<file path="src/rtl/lab2_proc_int_mul_pipe.sv">
//==============================================================================
// Module      : lab2_proc_int_mul_pipe
// Description : Fully pipelined integer multiplier with val/rdy streams on both
//               sides. Supports the four RISC-V M-extension multiply modes
//               (mul, mulh, mulhsu, mulhu). Accepts one operation per cycle,
//               returns results in acceptance order and reports the number of
//               occupied pipeline stages.
//
// Ports       : clk              - clock, all state updates on rising edge
//               reset            - asynchronous reset, active low
//               istream_val/rdy  - request handshake
//               istream_msg_a    - operand a (rs1), p_width bits
//               istream_msg_b    - operand b (rs2), p_width bits
//               istream_msg_mode - 00 mul, 01 mulh, 10 mulhsu, 11 mulhu
//               ostream_val/rdy  - result handshake
//               ostream_msg      - result, p_width bits
//               occupancy        - count of valid pipeline stages
//
// Revision    : 1.0 - initial release
//==============================================================================
`default_nettype none

module lab2_proc_int_mul_pipe #(
    parameter int p_width  = 32,
    parameter int p_stages = 4
) (
    input  logic                            clk,
    input  logic                            reset,
    input  logic                            istream_val,
    output logic                            istream_rdy,
    input  logic [p_width-1:0]              istream_msg_a,
    input  logic [p_width-1:0]              istream_msg_b,
    input  logic [1:0]                      istream_msg_mode,
    output logic                            ostream_val,
    input  logic                            ostream_rdy,
    output logic [p_width-1:0]              ostream_msg,
    output logic [$clog2(p_stages+1)-1:0]   occupancy
);

    localparam int         c_occ_w       = $clog2(p_stages + 1);
    localparam int         c_last        = p_stages - 1;
    localparam int         c_prod_w      = 2 * p_width;
    localparam logic [1:0] c_mode_mul    = 2'b00;
    localparam logic [1:0] c_mode_mulh   = 2'b01;
    localparam logic [1:0] c_mode_mulhsu = 2'b10;

    //--------------------------------------------------------------------------
    // Product of the extended operands. Extending both operands to 2*p_width
    // bits and keeping the low 2*p_width bits of their product yields the exact
    // double-width result for every signedness combination.
    //--------------------------------------------------------------------------
    logic                w_a_signed;
    logic                w_b_signed;
    logic [c_prod_w-1:0] w_a_ext;
    logic [c_prod_w-1:0] w_b_ext;
    logic [c_prod_w-1:0] w_product;

    always_comb begin
        w_a_signed = (istream_msg_mode == c_mode_mulh) ||
                     (istream_msg_mode == c_mode_mulhsu);
        w_b_signed = (istream_msg_mode == c_mode_mulh);
        w_a_ext    = {{p_width{w_a_signed & istream_msg_a[p_width-1]}}, istream_msg_a};
        w_b_ext    = {{p_width{w_b_signed & istream_msg_b[p_width-1]}}, istream_msg_b};
        w_product  = w_a_ext * w_b_ext;
    end

    //--------------------------------------------------------------------------
    // Valid bits, load enables and occupancy.
    // w_load[k] : stage k captures its predecessor this cycle.
    // w_val_in[k]: valid bit offered to stage k by its predecessor.
    // The load chain is evaluated from the output side backwards so a stall
    // only propagates up to the first empty stage (bubbles collapse).
    //--------------------------------------------------------------------------
    logic [p_stages-1:0] r_val;
    logic [p_stages-1:0] w_load;
    logic [p_stages-1:0] w_val_in;
    logic [p_stages-1:0] w_val_next;
    logic [c_occ_w-1:0]  w_cnt;
    logic [c_occ_w-1:0]  r_occ;

    always_comb begin
        w_load         = '0;
        w_val_in       = '0;
        w_load[c_last] = !r_val[c_last] || ostream_rdy;
        for (int k = c_last - 1; k >= 0; k--) begin
            w_load[k] = !r_val[k] || w_load[k+1];
        end
        w_val_in[0] = istream_val;
        for (int k = 1; k < p_stages; k++) begin
            w_val_in[k] = r_val[k-1];
        end
        w_val_next = r_val;
        w_cnt      = '0;
        for (int k = 0; k < p_stages; k++) begin
            if (w_load[k]) begin
                w_val_next[k] = w_val_in[k];
            end
            w_cnt = w_cnt + c_occ_w'(w_val_next[k]);
        end
    end

    always_ff @(posedge clk or negedge reset) begin
        if (!reset) begin
            r_val <= '0;
            r_occ <= '0;
        end else begin
            r_val <= w_val_next;
            r_occ <= w_cnt;
        end
    end

    //--------------------------------------------------------------------------
    // Data path. Intermediate stages carry the full product and the mode; the
    // half selection happens when the final stage loads, so the output is
    // driven straight from a register.
    //--------------------------------------------------------------------------
    logic [c_prod_w-1:0] w_in_prod [p_stages];
    logic [1:0]          w_in_mode [p_stages];

    assign w_in_prod[0] = w_product;
    assign w_in_mode[0] = istream_msg_mode;

    generate
        for (genvar k = 0; k < c_last; k++) begin : g_mid_stage
            logic [c_prod_w-1:0] r_prod;
            logic [1:0]          r_mode;

            // Data only moves with a valid entry, leaving empty stages quiet.
            always_ff @(posedge clk or negedge reset) begin
                if (!reset) begin
                    r_prod <= '0;
                    r_mode <= '0;
                end else if (w_load[k] && w_val_in[k]) begin
                    r_prod <= w_in_prod[k];
                    r_mode <= w_in_mode[k];
                end
            end

            assign w_in_prod[k+1] = r_prod;
            assign w_in_mode[k+1] = r_mode;
        end
    endgenerate

    logic [p_width-1:0] w_result;
    logic [p_width-1:0] r_msg;

    always_comb begin
        if (w_in_mode[c_last] == c_mode_mul) begin
            w_result = w_in_prod[c_last][p_width-1:0];
        end else begin
            w_result = w_in_prod[c_last][c_prod_w-1:p_width];
        end
    end

    // Holds its last value while the stage is empty.
    always_ff @(posedge clk or negedge reset) begin
        if (!reset) begin
            r_msg <= '0;
        end else if (w_load[c_last] && w_val_in[c_last]) begin
            r_msg <= w_result;
        end
    end

    assign istream_rdy = w_load[0];
    assign ostream_val = r_val[c_last];
    assign ostream_msg = r_msg;
    assign occupancy   = r_occ;

endmodule

`default_nettype wire

</file>
<file path="config.mk">
export PLATFORM = asap7
export DESIGN_NAME = lab2_proc_int_mul_pipe
export DESIGN_NICKNAME = d
export VERILOG_FILES = /design/src/rtl/lab2_proc_int_mul_pipe.sv
export SDC_FILE = /design/constraint.sdc
export NUM_CORES = 2
export LEC_CHECK = 0
export BUFFER_PORTS_ARGS = -buffer_cell BUFx2_ASAP7_75t_R
export CORE_ASPECT_RATIO = 1.1
export CORE_MARGIN = 1.2
export CORE_UTILIZATION = 55
export CORNER = BC
export CTS_CLUSTER_DIAMETER = 5
export DETAILED_ROUTE_END_ITERATION = 10
export GPL_ROUTABILITY_DRIVEN = 1
export PLACE_DENSITY = 0.8
export SLEW_MARGIN = 20
export SYNTH_ARGS = -nofsm -noshare
export SYNTH_HDL_FRONTEND = slang
export SYNTH_SLANG_ARGS = --single-unit
export TNS_END_PERCENT = 30
</file>
<file path="constraint.sdc">
# times in ps, capacitances in fF
create_clock -name clk -period 990 [get_ports clk]
set_clock_uncertainty 20 [all_clocks]
set_input_delay 99 -clock clk [delete_from_list [all_inputs] [get_ports clk]]
set_output_delay 99 -clock clk [all_outputs]
set_load 2 [all_outputs]
</file>
==> reports/metrics.csv <==
metric;value;unit
status;finished, final reports clean;
nNetsFinal;7514;
synth-seq-area-share;12.8;%
synthDominantCellAreaShare;30.0;%
grt_pass1_vias;46300;
synth_seq_cells;237;
synth_cell_type_count;44;
cts_resized;0;
syn_avg_cell_area;0.111;um2
ctsHtreeMaxLevel;1;
synthCells;6345;
crit_type;input pin to register;
holdWs;18.7;ps
cts_buffers;21;
core;1270;um2
dieArea;1450;um2
cts_setup_buffers;0;
finalSetupViolCount;0;
synthFlopType;DFFASRHQNx1;
syn_area;701;um2
clock_latency;70;ps
cts_max_path_buffers;3;
drv_cap;0;
worst-slew-pin-transition;231;ps
final_max_slew_viol_count;0;
track_usage;12.5;%
max_freq;1110;MHz
wl_per_cell;2.14;um
place_hpwl;12.0;mm
dr.pass1.iters;4;
cts.sinks;237;
rsz0062_at_grt;no;
syn2layout_area_growth;2.36;%
slowest_stage;FAx1;
m3WireLength;7.44;mm
wirelength;14.5;mm
final_layout_size_suffix_gt1_share;31.1;%
ys_warn_count;1;
antenna_left;0;
rrSetupSlack;594;ps
critPathMaxStageDelay;104;ps
fill_cells;6197;
timing.final.crit_share;90.9;%
ios;107;
placement_rows;138;
reg2regPathDepth;5;
arrival;928;ps
initial_utilization;55.4;%
cts_tree;built;
gp_congestion;0.626;
crit_path_start_kind;input pin;
vias_per_cell;7.02;
die_h;39.9;um
r2r_start;r_val[3]$_DFF_PN0_;
worst-path-max-fanout;16;
clk_pin_slew;12;ps
min_period;899;ps
wl_m4;2.51;mm
hold_violations;0;
cts-root-buf;BUFx8;
holdPathStages;1;
cts_hold_buffers;0;
drt-initial-drc-count;1334;
cp-end-kind;register;
routed-via-count;47600;
top_layer_used;M6;
die_w;36.4;um
synth_common_cells;INVx1 (1902), FAx1 (1032), AND2x2 (1030), BUFx2 (348), NAND2x1 (284);
required;1019;ps
max_slew_margin;27.7;%
synth.most_common_cell;INVx1;
hold_end;g_mid_stage[1].r_prod[10]$_DFFE_PN0P_;
drt-m2-wl;4.27;mm
grt_max_degree;109;
grt-ovfl-total;0;
diodes;0;
setup_tns;0;ps
synth_top_area_cell;FAx1;
async_flop_share;100;%
synth.area.top_cells;FAx1 (30%), AND2x2 (13%), DFFASRHQNx1 (13%);
drc;0;
portBuffers;106;
min_path_type;register to register;
worstHoldStart;g_mid_stage[1].r_prod[10]$_DFFE_PN0P_;
grt_pass1_wl;23.8;mm
r2r-end;g_mid_stage[0].r_prod[36]$_DFFE_PN0P_;
==> worst max-delay path, delay by kind of cell <==
family / cells / cell delay [ps]
and+or+nand+nor: 5 / 97
buffers and inverters: 8 / 159
adders and majority gates: 6 / 304
xor gates and xnor gates: 4 / 137
AOI/OAI and AO/OA: 6 / 117
==> state kept, by name, summed over array words and instances (netlist names) <==
| name | cells |
|---|---|
| g_mid_stage.r_prod | 192 |
| occupancy | 3 |
| g_mid_stage.r_mode | 6 |
| r_val | 4 |
| ostream_msg | 32 |
==> layout by cell type (no fill, tap or decap), types with 7 or more instances in the layout <==
master,count
AND2x2,1030
AND3x1,167
AND4x1,17
AO21x1,161
AO32x1,34
AOI21x1,139
BUFx16f,18
BUFx2,106
BUFx3,51
DFFASRHQNx1,237
FAx1,1032
INVx1,1902
MAJx2,110
NAND2x1,282
NOR2x1,116
OA211x2,51
OA21x2,158
OAI21x1,27
OR2x2,66
OR3x1,38
OR4x1,7
TIEHIx1,237
XNOR2x1,7
XNOR2x2,229
XOR2x2,142
==> through the flow <==
step / worst slack, ps / instance area, um2 / cells / utilization [%]
4_1_cts: 96.1 / 718 / 6772 / 56.7
5_1_grt: 64.9 / 718 / 6772 / 56.7
6_report: 90.6 / 718 / 6772 / 56.7
3_3_place_gp: 44.0 / 708 / 6734 / 56.0
3_5_place_dp: 30.2 / 709 / 6735 / 56.0
2_1_floorplan: 27.7 / 712 / 6581 / -
==> worst max-delay path by stage <==
stage | startpoint | to | slack, ps
finish | istream_msg_mode[1] | g_mid_stage[0].r_prod[57]$_DFFE_PN0P_ | 91
global route | istream_msg_mode[1] | g_mid_stage[0].r_prod[57]$_DFFE_PN0P_ | 65
CTS | istream_msg_mode[1] | g_mid_stage[0].r_prod[57]$_DFFE_PN0P_ | 96
detailed placement | istream_msg_mode[1] | g_mid_stage[0].r_prod[57]$_DFFE_PN0P_ | 30
global placement | istream_msg_mode[1] | g_mid_stage[0].r_prod[57]$_DFFE_PN0P_ | 44
floorplan | istream_msg_mode[1] | g_mid_stage[0].r_prod[63]$_DFFE_PN0P_ | 28
==> per-layer routing <==
layer  up-vias  GRT usage (%)
M1       15800              -
M2       27500           29.8
M7           -              0
M4         230           3.53
M3        4118           26.1
M5           6           1.36
M6           0              0
==> kinds of logic after synthesis <==
family          after synthesis  synth area share, %
xor+xnor                    378                 8.66
fa+ha+maj                  1142                 32.1
other cells                   1              0.00624
flops                       237                 12.8
compound gates              593                 9.02
buf+inv                    2256                 15.6
simple gates               1738                 21.8
==> final cells by class <==
| cell class | count | area (um2) | share of cell area (%) |
|---|---|---|---|
| Inverter | 1902 | 83.2 | 11.6 |
| Clock buffer | 24 | 6.72 | 0.936 |
| Clock inverter | 13 | 2.46 | 0.343 |
| Timing Repair Buffer | 162 | 13.0 | 1.81 |
| Sequential cell | 237 | 89.8 | 12.5 |
| Tap cell | 346 | 10.1 | 1.41 |
| Multi-Input combinational cell | 3851 | 502 | 70.0 |
| Tie cell | 237 | 10.4 | 1.44 |
Power is left out: the tool's default activity adds up to more than one toggle a clock period on the data nets, which glitch-free logic cannot reach.
